`src/rtl/clkdiv_pkg.sv`:
```
// rtl/clkdiv_pkg.sv - shared types, constants and divisor clamp for clkdiv_sync
package clkdiv_pkg;

    typedef enum logic [1:0] {
        IDLE  = 2'd0,
        RUN   = 2'd1,
        DRAIN = 2'd2
    } clkdiv_state_t;

    localparam int unsigned CLKDIV_MIN_DIV = 2;

    // Divisors below 2 cannot produce both a high and a low phase.
    function automatic int unsigned clkdiv_clamp(input int unsigned div);
        return (div < CLKDIV_MIN_DIV) ? CLKDIV_MIN_DIV : div;
    endfunction

endpackage

```
`src/rtl/clkdiv_if.sv`:
```
// rtl/clkdiv_if.sv - run/divisor handshake and divided-clock outputs of clkdiv_sync
interface clkdiv_if #(
    parameter int DIV_W = 8
);
    logic             en;
    logic [DIV_W-1:0] div_in;
    logic             div_req;
    logic             div_ack;
    logic             clk_out;
    logic             rise;
    logic             fall;
    logic [DIV_W-1:0] active_div;

    modport master (
        output en, div_in, div_req,
        input  div_ack, clk_out, rise, fall, active_div
    );

    modport slave (
        input  en, div_in, div_req,
        output div_ack, clk_out, rise, fall, active_div
    );
endinterface

```
`src/rtl/clkdiv_sync_phase.sv`:
```
// rtl/clkdiv_sync_phase.sv - clkdiv_phase: one registered phase of the divided clock
module clkdiv_phase
    import clkdiv_pkg::*;
#(
    parameter int DIV_W = 8
) (
    input  logic             clk_in,
    input  logic             rst,
    input  logic [DIV_W-1:0] cnt,
    input  logic [DIV_W-1:0] div,
    input  logic [DIV_W-1:0] offset,
    input  logic             run,
    output logic             phase
);

    logic [DIV_W:0] c_ext;
    logic [DIV_W:0] n_ext;
    logic [DIV_W:0] o_ext;
    logic [DIV_W:0] pos;

    // (cnt - offset) mod div, with one extra bit so cnt + div cannot overflow
    always_comb begin
        c_ext = {1'b0, cnt};
        n_ext = {1'b0, div};
        o_ext = {1'b0, offset};
        pos   = '0;
        if (c_ext >= o_ext) begin
            pos = c_ext - o_ext;
        end else begin
            pos = c_ext + n_ext - o_ext;
        end
    end

    always_ff @(posedge clk_in) begin
        if (rst) begin
            phase <= 1'b0;
        end else begin
            phase <= run && (pos < (n_ext >> 1));
        end
    end

endmodule

```
`src/rtl/clkdiv_sync.sv`:
```
// rtl/clkdiv_sync.sv - programmable synchronous clock divider; CLKDIV_QUAD_EN adds clk_q
module clkdiv_sync
    import clkdiv_pkg::*;
#(
    parameter int DIV_W     = 8,
    parameter int DIV_RESET = 4
) (
    input  logic clk_in,
    input  logic rst,
`ifdef CLKDIV_QUAD_EN
    output logic clk_q,
`endif
    clkdiv_if.slave bus
);

    localparam logic [DIV_W-1:0] ONE = DIV_W'(1);

    clkdiv_state_t    state;
    clkdiv_state_t    nxt_state;
    logic [DIV_W-1:0] cnt;
    logic [DIV_W-1:0] nxt_cnt;
    logic [DIV_W-1:0] active_div;
    logic [DIV_W-1:0] nxt_div;
    logic             div_ack_q;
    logic             nxt_ack;
    logic             rise_q;
    logic             fall_q;
    logic             clk_out_q;
    logic             run_nxt;
    logic             last;
    logic             take;

    // Outputs are registered from the next-state values so they line up with cnt.
    always_comb begin
        nxt_state = state;
        nxt_cnt   = cnt;
        nxt_div   = active_div;
        nxt_ack   = 1'b0;
        last      = (cnt == (active_div - ONE));
        take      = bus.div_req && !div_ack_q;
        case (state)
            IDLE: begin
                nxt_cnt = '0;
                if (take) begin
                    nxt_div = DIV_W'(clkdiv_clamp(32'(bus.div_in)));
                    nxt_ack = 1'b1;
                end
                if (bus.en) begin
                    nxt_state = RUN;
                end
            end
            default: begin
                if (last) begin
                    nxt_cnt   = '0;
                    nxt_state = bus.en ? RUN : IDLE;
                    if (take) begin
                        nxt_div = DIV_W'(clkdiv_clamp(32'(bus.div_in)));
                        nxt_ack = 1'b1;
                    end
                end else begin
                    nxt_cnt   = cnt + ONE;
                    nxt_state = bus.en ? RUN : DRAIN;
                end
            end
        endcase
    end

    assign run_nxt = (nxt_state != IDLE);

    always_ff @(posedge clk_in) begin
        if (rst) begin
            state      <= IDLE;
            cnt        <= '0;
            active_div <= DIV_W'(DIV_RESET);
            div_ack_q  <= 1'b0;
            rise_q     <= 1'b0;
            fall_q     <= 1'b0;
        end else begin
            state      <= nxt_state;
            cnt        <= nxt_cnt;
            active_div <= nxt_div;
            div_ack_q  <= nxt_ack;
            rise_q     <= run_nxt && (nxt_cnt == '0);
            fall_q     <= run_nxt && (nxt_cnt == (nxt_div >> 1));
        end
    end

    clkdiv_phase #(.DIV_W(DIV_W)) u_out (
        .clk_in (clk_in),
        .rst    (rst),
        .cnt    (nxt_cnt),
        .div    (nxt_div),
        .offset ('0),
        .run    (run_nxt),
        .phase  (clk_out_q)
    );

`ifdef CLKDIV_QUAD_EN
    clkdiv_phase #(.DIV_W(DIV_W)) u_quad (
        .clk_in (clk_in),
        .rst    (rst),
        .cnt    (nxt_cnt),
        .div    (nxt_div),
        .offset (nxt_div >> 2),
        .run    (run_nxt),
        .phase  (clk_q)
    );
`endif

    assign bus.div_ack    = div_ack_q;
    assign bus.clk_out    = clk_out_q;
    assign bus.rise       = rise_q;
    assign bus.fall       = fall_q;
    assign bus.active_div = active_div;

endmodule

```
`src/flat_wrapper.sv`:
```
// flat-port wrapper written by rule: the top's interface ports become plain ports
module clkdiv_sync_flat import clkdiv_pkg::*;
#(
    parameter int DIV_W     = 8,
    parameter int DIV_RESET = 4
)
  (clk_in, rst, bus_en, bus_div_in, bus_div_req, bus_div_ack, bus_clk_out, bus_rise, bus_fall, bus_active_div);
  clkdiv_if #(.DIV_W(DIV_W)) bus_i ();
  input  logic clk_in;
  input  logic rst;
  input wire logic [$bits(bus_i.en)-1:0] bus_en;
  input wire logic [$bits(bus_i.div_in)-1:0] bus_div_in;
  input wire logic [$bits(bus_i.div_req)-1:0] bus_div_req;
  output wire logic [$bits(bus_i.div_ack)-1:0] bus_div_ack;
  output wire logic [$bits(bus_i.clk_out)-1:0] bus_clk_out;
  output wire logic [$bits(bus_i.rise)-1:0] bus_rise;
  output wire logic [$bits(bus_i.fall)-1:0] bus_fall;
  output wire logic [$bits(bus_i.active_div)-1:0] bus_active_div;
  assign bus_i.en = bus_en;
  assign bus_i.div_in = bus_div_in;
  assign bus_i.div_req = bus_div_req;
  assign bus_div_ack = bus_i.div_ack;
  assign bus_clk_out = bus_i.clk_out;
  assign bus_rise = bus_i.rise;
  assign bus_fall = bus_i.fall;
  assign bus_active_div = bus_i.active_div;
  clkdiv_sync #(.DIV_W(DIV_W), .DIV_RESET(DIV_RESET)) u_core (.clk_in(clk_in), .rst(rst), .bus(bus_i));
endmodule
```
`config.mk`:
```
export PLATFORM = asap7
export DESIGN_NAME = clkdiv_sync_flat
export DESIGN_NICKNAME = d
export VERILOG_FILES = /design/src/rtl/clkdiv_pkg.sv /design/src/rtl/clkdiv_if.sv /design/src/rtl/clkdiv_sync_phase.sv /design/src/rtl/clkdiv_sync.sv /design/src/flat_wrapper.sv
export SDC_FILE = /design/constraint.sdc
export NUM_CORES = 1
export LEC_CHECK = 0
export BUFFER_PORTS_ARGS = -buffer_cell BUFx2_ASAP7_75t_R
export CAP_MARGIN = 25
export CORE_ASPECT_RATIO = 0.5
export CORE_MARGIN = 1
export CORE_UTILIZATION = 30
export CORNER = BC
export CTS_BUF_LIST = BUFx16f_ASAP7_75t_R
export DETAILED_ROUTE_END_ITERATION = 12
export HOLD_SLACK_MARGIN = 5.0
export PLACE_DENSITY = 0.56
export SKIP_CTS_REPAIR_TIMING = 1
export SLEW_MARGIN = 20
export SYNTH_ARGS = -nofsm -noshare
export SYNTH_HDL_FRONTEND = slang
export SYNTH_SLANG_ARGS = --single-unit
```
`constraint.sdc`:
```
# times in ps, capacitances in fF
create_clock -name clk_in -period 359 [get_ports clk_in]
set_clock_uncertainty 20 [all_clocks]
set_input_delay 35.9 -clock clk_in [delete_from_list [all_inputs] [get_ports clk_in]]
set_output_delay 35.9 -clock clk_in [all_outputs]
set_load 5 [all_outputs]
```
==> impl_metrics.py, run 1 <==
metrics = {
    "final_layout": {
        "regArea_um2": 6.42,
        "drive_gt1_share_pct": 46.6,
        "syn2layout_area_growth_pct": 14.6,
        "multi_input_area_um2": 17.8,
        "fin_nets": 236,
        "fillers": 387,
        "antenna_cells": 0,
    },
    "logic_synthesis": {
        "synth_warnings": 1,
        "yosys-top-cells-count": "DFFHQNx1 (22), INVx1 (21), NAND2x1 (15)",
        "postSynthCellCount": 198,
        "avgSynthCellArea_um2": 0.130,
        "syn_nets": 210,
        "ys_seq_elements": 22,
        "synth_top_cell_area_share_pct": 24.9,
        "synthTopCellsByArea": "DFFHQNx1 (25%), XOR2x2 (6.2%), XNOR2x2 (5.6%), NAND2x1 (5.1%), OA211x2 (4.5%)",
        "yosys.cell_types.count": 35,
        "synth_seq_area_share_pct": 24.9,
        "synthArstFlopShare_pct": 0,
        "netlist_area_um2": 25.8,
        "synth_area_leader_cell": "DFFHQNx1",
        "synth.most_common_cell": "DFFHQNx1",
        "synthFlopType": "DFFHQNx1",
    },
    "floorplan": {
        "boundaryPins": 24,
        "dieWidth_um": 15.1,
        "rows": 23,
        "core_area_um2": 81.2,
        "die-area_um2": 129,
        "start_util_pct": 31.8,
        "die_y_um": 8.56,
    },
    "setup_path": {
        "cp_num_buf_inv": 0,
        "path_max_fanout": 12,
        "critPathLaunchType": "flip-flop",
        "path_cells": "AND5x2 -> AND5x1 -> NOR2x1 -> AO211x2 -> AND2x4 -> AO32x1 -> AO221x1 -> NOR2x1 -> AND5x2",
        "critPathMaxStageDelay_ps": 58,
        "crit_family": "simple AND/OR/NAND/NOR gates",
        "r2r_slack_ps": 35,
        "cpMaxStageDelayCell": "DFFHQNx1",
        "crit_type": "reg2reg",
        "required_ps": 359,
        "worstPathArrival_ps": 324,
        "critPathCaptureType": "flip-flop",
    },
    "clocking": {
        "cts_sinks": 22,
        "cts_made_buffers": 3,
        "cts_tree": "done",
        "htree_levels": 1,
        "root_buffer": "BUFx16f",
        "clk_pin_slew_ps": 9,
        "clk_latency_ps": 29,
        "cts_buffer_depth": 2,
    },
    "route": {
        "routedWlPerCell_um": 2.08,
        "dr.pass1.iters": 2,
        "drc": 0,
        "routedLengthm2_um": 246,
        "dr_wl_m3_um": 255,
        "drtIter0Drc": 5,
        "ant_nets": 0,
        "vias_per_cell": 7.12,
        "wl_m4_um": 35,
        "vias": 1914,
        "finalWirelength_um": 560,
    },
    "timing": {
        "setup_viol": 0,
        "hold_violations": 0,
        "fin_crit_ps": 324,
        "tightest_slew_ps": 72.6,
        "setup-tns-final_ps": 0,
        "hold_ws_ps": 15.0,
        "slew-limit-headroom_pct": 77.3,
        "fmax_mhz": 3080,
        "fin_crit_sh_pct": 90.4,
        "drv_slew": 0,
        "rsz0062_at_grt": "no",
    },
    "pwr": {
        "leakagePower_nw": 18.6,
        "p_per_area_nw_per_um2": 11100,
        "ir_drop_uv": 3910,
    },
    "placed_design": {
        "port_buffers": 23,
        "routabilityCongestion": 0.533,
        "hpwl_um": 447,
    },
    "run": {
        "drv_cap": 0,
    },
    "hold_path": {
        "min_path_type": "in2reg",
    },
    "status": {
        "status": "completed",
    },
    "global_route": {
        "grt_max_degree": 15,
        "grt_pass1_vias": 1781,
        "grt_pass1_wl_um": 906,
        "grt_use_total_pct": 5.41,
        "grt_overflow": 0,
    },
}
## registers in the layout (all words and copies together), names as in the netlist
signal	flops
u_core.state	2
u_core.bus.fall	1
u_core.bus.div_ack	1
u_core.u_out.phase	1
u_core.cnt	8
u_core.bus.active_div	8
u_core.bus.rise	1
## area by class of cell
class / instances / share of cell area (%)
repair buffers: 27 / 6.76
multi-input cells: 149 / 60.4
clock inverters: 1 / 0.197
well taps: 46 / 4.54
inverters: 21 / 3.11
clock buffers: 3 / 3.26
flip-flops and latches: 22 / 21.7
## per-layer routing
metal  global-route usage, %  share of wire [%]  up-vias
M1                         -                  -      747
M2                      13.2                 44     1036
M3                      10.2                 46      110
M4                      1.13                6.3       21
M5                      1.79                4.1        0
M6                         0                  0        0
M7                         0                  0        -
## tightest hold or removal path, cell delays in order
cell,delay (ps)
BUFx2,10
BUFx2,13
INVx1,5
AND3x1,10
## metrics by stage
step	cell area [um2]	total power [mW]	util (%)	setup WS, ps	std cells
6_report	29.5	0.329	36.4	34.5	269
2_1_floorplan	25.8	0.200	-	42.0	198
4_1_cts	29.4	0.330	36.2	37.1	267
3_5_place_dp	28.4	0.216	35.0	34.9	263
3_3_place_gp	28.4	0.216	35.0	38.6	263
5_1_grt	29.5	0.338	36.4	26.0	269
## power by group
group / total (mW) / internal (mW) / switching [mW]
clock network: 0.115 / 0.0773 / 0.0377
registers: 0.108 / 0.0999 / 0.00766
logic: 0.107 / 0.0500 / 0.0567
total: 0.329 / 0.227 / 0.102
## worst paths after layout
path | from | end | cells past startpoint
max | u_core.bus.active_div[0] | u_core.bus.fall | 9
min reg2reg | u_core.bus.active_div[4] | u_core.bus.active_div[4] | 1
max reg2reg | u_core.bus.active_div[0] | u_core.bus.fall | 9
min | bus_en | u_core.state[1] | 4
## cells in the final DEF (no fill, tap or decap), types with 3 or more instances in the layout
master,netlist,layout
AND2x2,13,13
AND3x1,9,9
AO21x1,11,11
AO221x1,3,3
AOI211x1,4,4
BUFx16f,0,3
BUFx2,3,25
DFFHQNx1,22,22
INVx1,21,21
NAND2x1,15,15
NOR2x1,8,8
OA211x2,10,10
OA21x2,5,5
OA22x2,4,4
OA31x2,5,5
OAI21x1,4,4
OR2x2,8,8
OR3x1,9,9
XNOR2x2,9,9
XOR2x2,10,10
## cell families (layout without fill, tap and decap cells)
family	count (synthesis)	after routing	synth area share, %
and+or+nand+nor	75	75	28.8
AOI/OAI and AO/OA	53	53	27.6
buffers and inverters	27	52	5.88
DFF	22	22	24.9
xor gates and xnor gates	19	19	11.8
adders and majority gates	2	2	1.02
(Power assumes the default switching activity.)
==> run 2: changes to the inputs <==
==> constraint.sdc (replaced) <==
# times in ps, capacitances in fF
create_clock -name clk_in -period 359 [get_ports clk_in]
set_clock_uncertainty 20 [all_clocks]
set_input_delay 71.8 -clock clk_in [delete_from_list [all_inputs] [get_ports clk_in]]
set_output_delay 71.8 -clock clk_in [all_outputs]
set_load 5 [all_outputs]
==> impl_metrics.py, run 2 (synthesized netlist as in run 1, its figures left out) <==
metrics = {
    "hold_path": {
        "min_path_type": "reg2reg",
    },
    "clocking": {
        "htree_levels": 1,
        "cts_buffer_depth": 2,
        "root_buffer": "BUFx16f",
        "clk_pin_slew_ps": 10,
        "clk_latency_ps": 30,
        "cts_sinks": 22,
        "cts_tree": "done",
        "cts_made_buffers": 3,
    },
    "route": {
        "ant_nets": 0,
        "drc": 0,
        "drtIter0Drc": 41,
        "dr.pass1.iters": 2,
        "routedLengthm2_um": 232,
        "dr_wl_m3_um": 251,
        "vias_per_cell": 7.15,
        "vias": 1917,
        "wl_m4_um": 40,
        "routedWlPerCell_um": 2.05,
        "finalWirelength_um": 549,
    },
    "timing": {
        "slew-limit-headroom_pct": 78.8,
        "fin_crit_sh_pct": 91.1,
        "drv_slew": 0,
        "rsz0062_at_grt": "no",
        "tightest_slew_ps": 68.0,
        "hold_violations": 0,
        "hold_ws_ps": 33.2,
        "setup-tns-final_ps": 0,
        "fmax_mhz": 3060,
        "fin_crit_ps": 327,
        "setup_viol": 0,
    },
    "final_layout": {
        "antenna_cells": 0,
        "fin_nets": 235,
        "drive_gt1_share_pct": 46.4,
        "layout_commonest_cell": "BUFx2",
        "biggestRegsByFlops": "u_core.bus.active_div: 8 flops, u_core.cnt: 8 flops, u_core.state: 2 flops",
        "syn2layout_area_growth_pct": 14.4,
        "layout_common_cells": "BUFx2 (23), DFFHQNx1 (22), INVx1 (21), NAND2x1 (15), AND2x2 (13)",
    },
    "placed_design": {
        "hpwl_um": 441,
        "routabilityCongestion": 0.534,
        "port_buffers": 23,
    },
    "status": {
        "status": "completed",
    },
    "pwr": {
        "clockPowerShare_pct": 34.7,
        "p_comb_share_pct": 32.5,
        "p_sw_share_pct": 30.7,
        "pwr-share-seq_pct": 32.8,
        "leakagePower_nw": 18.6,
        "p_switching_mw": 0.101,
        "internal-power_mw": 0.227,
        "p_per_area_nw_per_um2": 11100,
        "ir_drop_uv": 3730,
    },
    "setup_path": {
        "required_ps": 358,
        "cp_num_buf_inv": 0,
        "worstPathArrival_ps": 326,
        "crit_type": "reg2reg",
        "critPathLaunchType": "flip-flop",
        "path_max_fanout": 12,
        "critPathMaxStageDelay_ps": 58,
        "path_cells": "AND5x2 -> AND5x1 -> NOR2x1 -> AO211x2 -> AND2x4 -> AO32x1 -> AO221x1 -> NOR2x1 -> AND5x2",
        "critPathCaptureType": "flip-flop",
        "crit_family": "simple AND/OR/NAND/NOR gates",
        "cpMaxStageDelayCell": "DFFHQNx1",
    },
    "floorplan": {
        "rows": 23,
        "dieWidth_um": 15.1,
        "die-area_um2": 129,
        "boundaryPins": 24,
        "core_area_um2": 81.2,
        "start_util_pct": 31.8,
        "die_y_um": 8.56,
    },
    "run": {
        "drv_cap": 0,
    },
    "global_route": {
        "grt_overflow": 0,
        "grt_pass1_vias": 1836,
        "grt_max_degree": 14,
        "grt_pass1_wl_um": 894,
        "grt_use_total_pct": 5.35,
    },
}
[run 2: cell types whose count changed in the layout (fill, tap and decap cells not counted), sizes merged]
cell / delta
BUF: -1
[run 2: metal layers]
metal / part of all wire, % / global-route usage [%] / vias to the layer above
M5: 4.6 / 2.01 / 0
M3: 46 / 10.0 / 108
M6: 0 / 0 / 0
M4: 7.3 / 1.13 / 21
M1: - / - / 745
M7: 0 / 0 / -
M2: 42 / 12.8 / 1043
[run 2: power by group through the flow]
| stage | registers (mW) | clock network, mW | logic (mW) |
|---|---|---|---|
| detailed placement | 0.110 | 0 | 0.106 |
| CTS | 0.108 | 0.115 | 0.106 |
| global placement | 0.110 | 0 | 0.106 |
| global route | 0.108 | 0.118 | 0.111 |
| floorplan | 0.107 | 0 | 0.0934 |
| finish | 0.107 | 0.114 | 0.106 |
[run 2: worst paths after layout]
kind,from,to,slack (ps),depth (start not counted)
hold reg to reg,u_core.bus.active_div[4],u_core.bus.active_div[4],33,1
setup reg to reg,u_core.bus.active_div[0],u_core.bus.fall,32,9
hold / removal,u_core.bus.active_div[4],u_core.bus.active_div[4],33,1
setup / recovery,u_core.bus.active_div[0],u_core.bus.fall,32,9
[run 2: cell type report]
| class | count | area (um2) |
|---|---|---|
| flip-flops and latches | 22 | 6.42 |
| inverters | 21 | 0.919 |
| clock buffers | 3 | 0.962 |
| repair buffers | 26 | 1.94 |
| clock inverters | 1 | 0.0583 |
| fillers | 361 | 51.7 |
| multi-input cells | 149 | 17.8 |
| well taps | 46 | 1.34 |
[run 2: stage by stage]
stage	instances	power, mW	worst slack [ps]	util (%)	area, um2
floorplan	198	0.200	42.0	-	25.8
global placement	264	0.216	38.7	35.1	28.5
detailed placement	264	0.216	34.0	35.1	28.5
CTS	268	0.329	34.9	36.3	29.5
global route	268	0.337	24.9	36.3	29.5
finish	268	0.328	31.9	36.3	29.5
==> run 3: changes to the inputs <==
--- a/config.mk
+++ b/config.mk
@@ -9,12 +9,12 @@
 export CAP_MARGIN = 25
 export CORE_ASPECT_RATIO = 0.5
 export CORE_MARGIN = 1
-export CORE_UTILIZATION = 30
+export CORE_UTILIZATION = 59
 export CORNER = BC
 export CTS_BUF_LIST = BUFx16f_ASAP7_75t_R
 export DETAILED_ROUTE_END_ITERATION = 12
 export HOLD_SLACK_MARGIN = 5.0
-export PLACE_DENSITY = 0.56
+export PLACE_DENSITY = 0.89
 export SKIP_CTS_REPAIR_TIMING = 1
 export SLEW_MARGIN = 20
 export SYNTH_ARGS = -nofsm -noshare
==> impl_metrics.py, run 3 (synthesized netlist as in run 1, its figures left out) <==
metrics = {
    "global_route": {
        "grt_overflow": 0,
        "m3_usage_pct": 18.2,
        "use_m2_pct": 21.1,
        "grt_use_total_pct": 9.09,
        "gr-max-usage-layer": "M2",
        "grt_pass1_wl_um": 858,
        "grt_max_degree": 15,
        "grt_pass1_vias": 1860,
        "grt_util_m4_pct": 2.28,
    },
    "final_layout": {
        "biggestRegsByFlops": "u_core.bus.active_div: 8 flops, u_core.cnt: 8 flops, u_core.state: 2 flops",
        "layout_common_cells": "BUFx2 (23), DFFHQNx1 (22), INVx1 (21), NAND2x1 (15), AND2x2 (13)",
        "drive_gt1_share_pct": 46.6,
        "syn2layout_area_growth_pct": 13.4,
        "fin_nets": 236,
        "antenna_cells": 0,
        "layout_commonest_cell": "BUFx2",
    },
    "clocking": {
        "htree_levels": 1,
        "clk_latency_ps": 29,
        "root_buffer": "BUFx16f",
        "cts_buffer_depth": 2,
        "cts_made_buffers": 3,
        "cts_sinks": 22,
        "clk_pin_slew_ps": 9,
        "cts_tree": "done",
    },
    "setup_path": {
        "required_ps": 357,
        "worstPathArrival_ps": 329,
        "crit_type": "reg2reg",
        "critPathLaunchType": "flip-flop",
        "path_max_fanout": 6,
        "critPathCaptureType": "flip-flop",
    },
    "run": {
        "drv_cap": 0,
    },
    "floorplan": {
        "rows": 17,
        "dieWidth_um": 11.3,
        "boundaryPins": 24,
        "die-area_um2": 75.7,
        "die_y_um": 6.67,
        "core_area_um2": 42.6,
        "start_util_pct": 60.5,
    },
    "timing": {
        "rsz0062_at_grt": "no",
        "slew-limit-headroom_pct": 77.2,
        "fin_crit_sh_pct": 92.2,
        "fin_crit_ps": 331,
        "fmax_mhz": 3020,
        "setup_viol": 0,
        "hold_violations": 0,
        "drv_slew": 0,
        "tightest_slew_ps": 73.0,
        "setup-tns-final_ps": 0,
    },
    "route": {
        "vias": 1956,
        "routedWlPerCell_um": 2.06,
        "drtIter0Drc": 44,
        "dr.pass1.iters": 2,
        "finalWirelength_um": 530,
        "vias_per_cell": 7.61,
        "drc": 0,
        "ant_nets": 0,
    },
    "placed_design": {
        "hpwl_um": 415,
        "port_buffers": 23,
        "routabilityCongestion": 0.555,
    },
    "pwr": {
        "leakagePower_nw": 18.7,
        "total_power_mw": 0.329,
        "p_per_area_nw_per_um2": 11300,
        "ir_drop_uv": 4760,
    },
    "hold_path": {
        "min_path_type": "reg2reg",
    },
    "status": {
        "status": "completed",
    },
}
run 3: cell count changes in the layout (fill, tap and decap cells not counted), sizes merged:
| cell | change |
|---|---|
| BUF | +1 |
run 3: path summary, 6_finish.rpt:
check	cells after the start	slack (ps)	startpoint	end
hold / removal	1	32	u_core.bus.active_div[4]	u_core.bus.active_div[4]
hold reg to reg	1	32	u_core.bus.active_div[4]	u_core.bus.active_div[4]
setup / recovery	9	28	u_core.bus.active_div[4]	u_core.bus.fall
setup reg to reg	9	28	u_core.bus.active_div[4]	u_core.bus.fall
run 3: critical path, stage by stage (launching register included):
cell	delay [ps]
DFFHQNx1	50
AND5x2	38
AOI211x1	37
NOR2x2	21
AOI211x1	34
OA21x2	30
AO32x1	24
AO221x1	26
NOR2x1	11
AND5x2	28
run 3: cell type report:
type	instances	area (um2)
inverters	21	0.919
well taps	34	0.991
clock inverters	1	0.0583
multi-input cells	149	17.8
clock buffers	3	0.962
fillers	187	13.4
flip-flops and latches	22	6.42
repair buffers	27	2.03
run 3: through the flow:
step / cell area [um2] / util, % / setup WS (ps) / hold slack (ps) / std cells
after floorplan: 25.8 / - / 42.0 / 28.1 / 198
after global placement: 28.2 / 66.1 / 38.0 / 29.6 / 253
after detailed placement: 28.2 / 66.1 / 31.8 / 30.4 / 253
after CTS: 29.2 / 68.5 / 31.1 / 31.9 / 257
after global routing: 29.2 / 68.5 / 22.0 / 34.0 / 257
final: 29.2 / 68.5 / 27.9 / 32.3 / 257
run 3: power breakdown:
group          internal [mW]  switching [mW]  leakage (nW)
Combinational         0.0508          0.0593          14.2
Sequential            0.0998         0.00572          3.55
Clock                 0.0772          0.0366          1.01
Total                  0.228           0.102          18.7
run 3: layer usage:
layer / wire length, um / part of all wire (%)
M7: 0 / 0
M6: 0 / 0
M5: 19 / 3.6
M4: 58 / 11
M3: 252 / 48
M2: 200 / 38
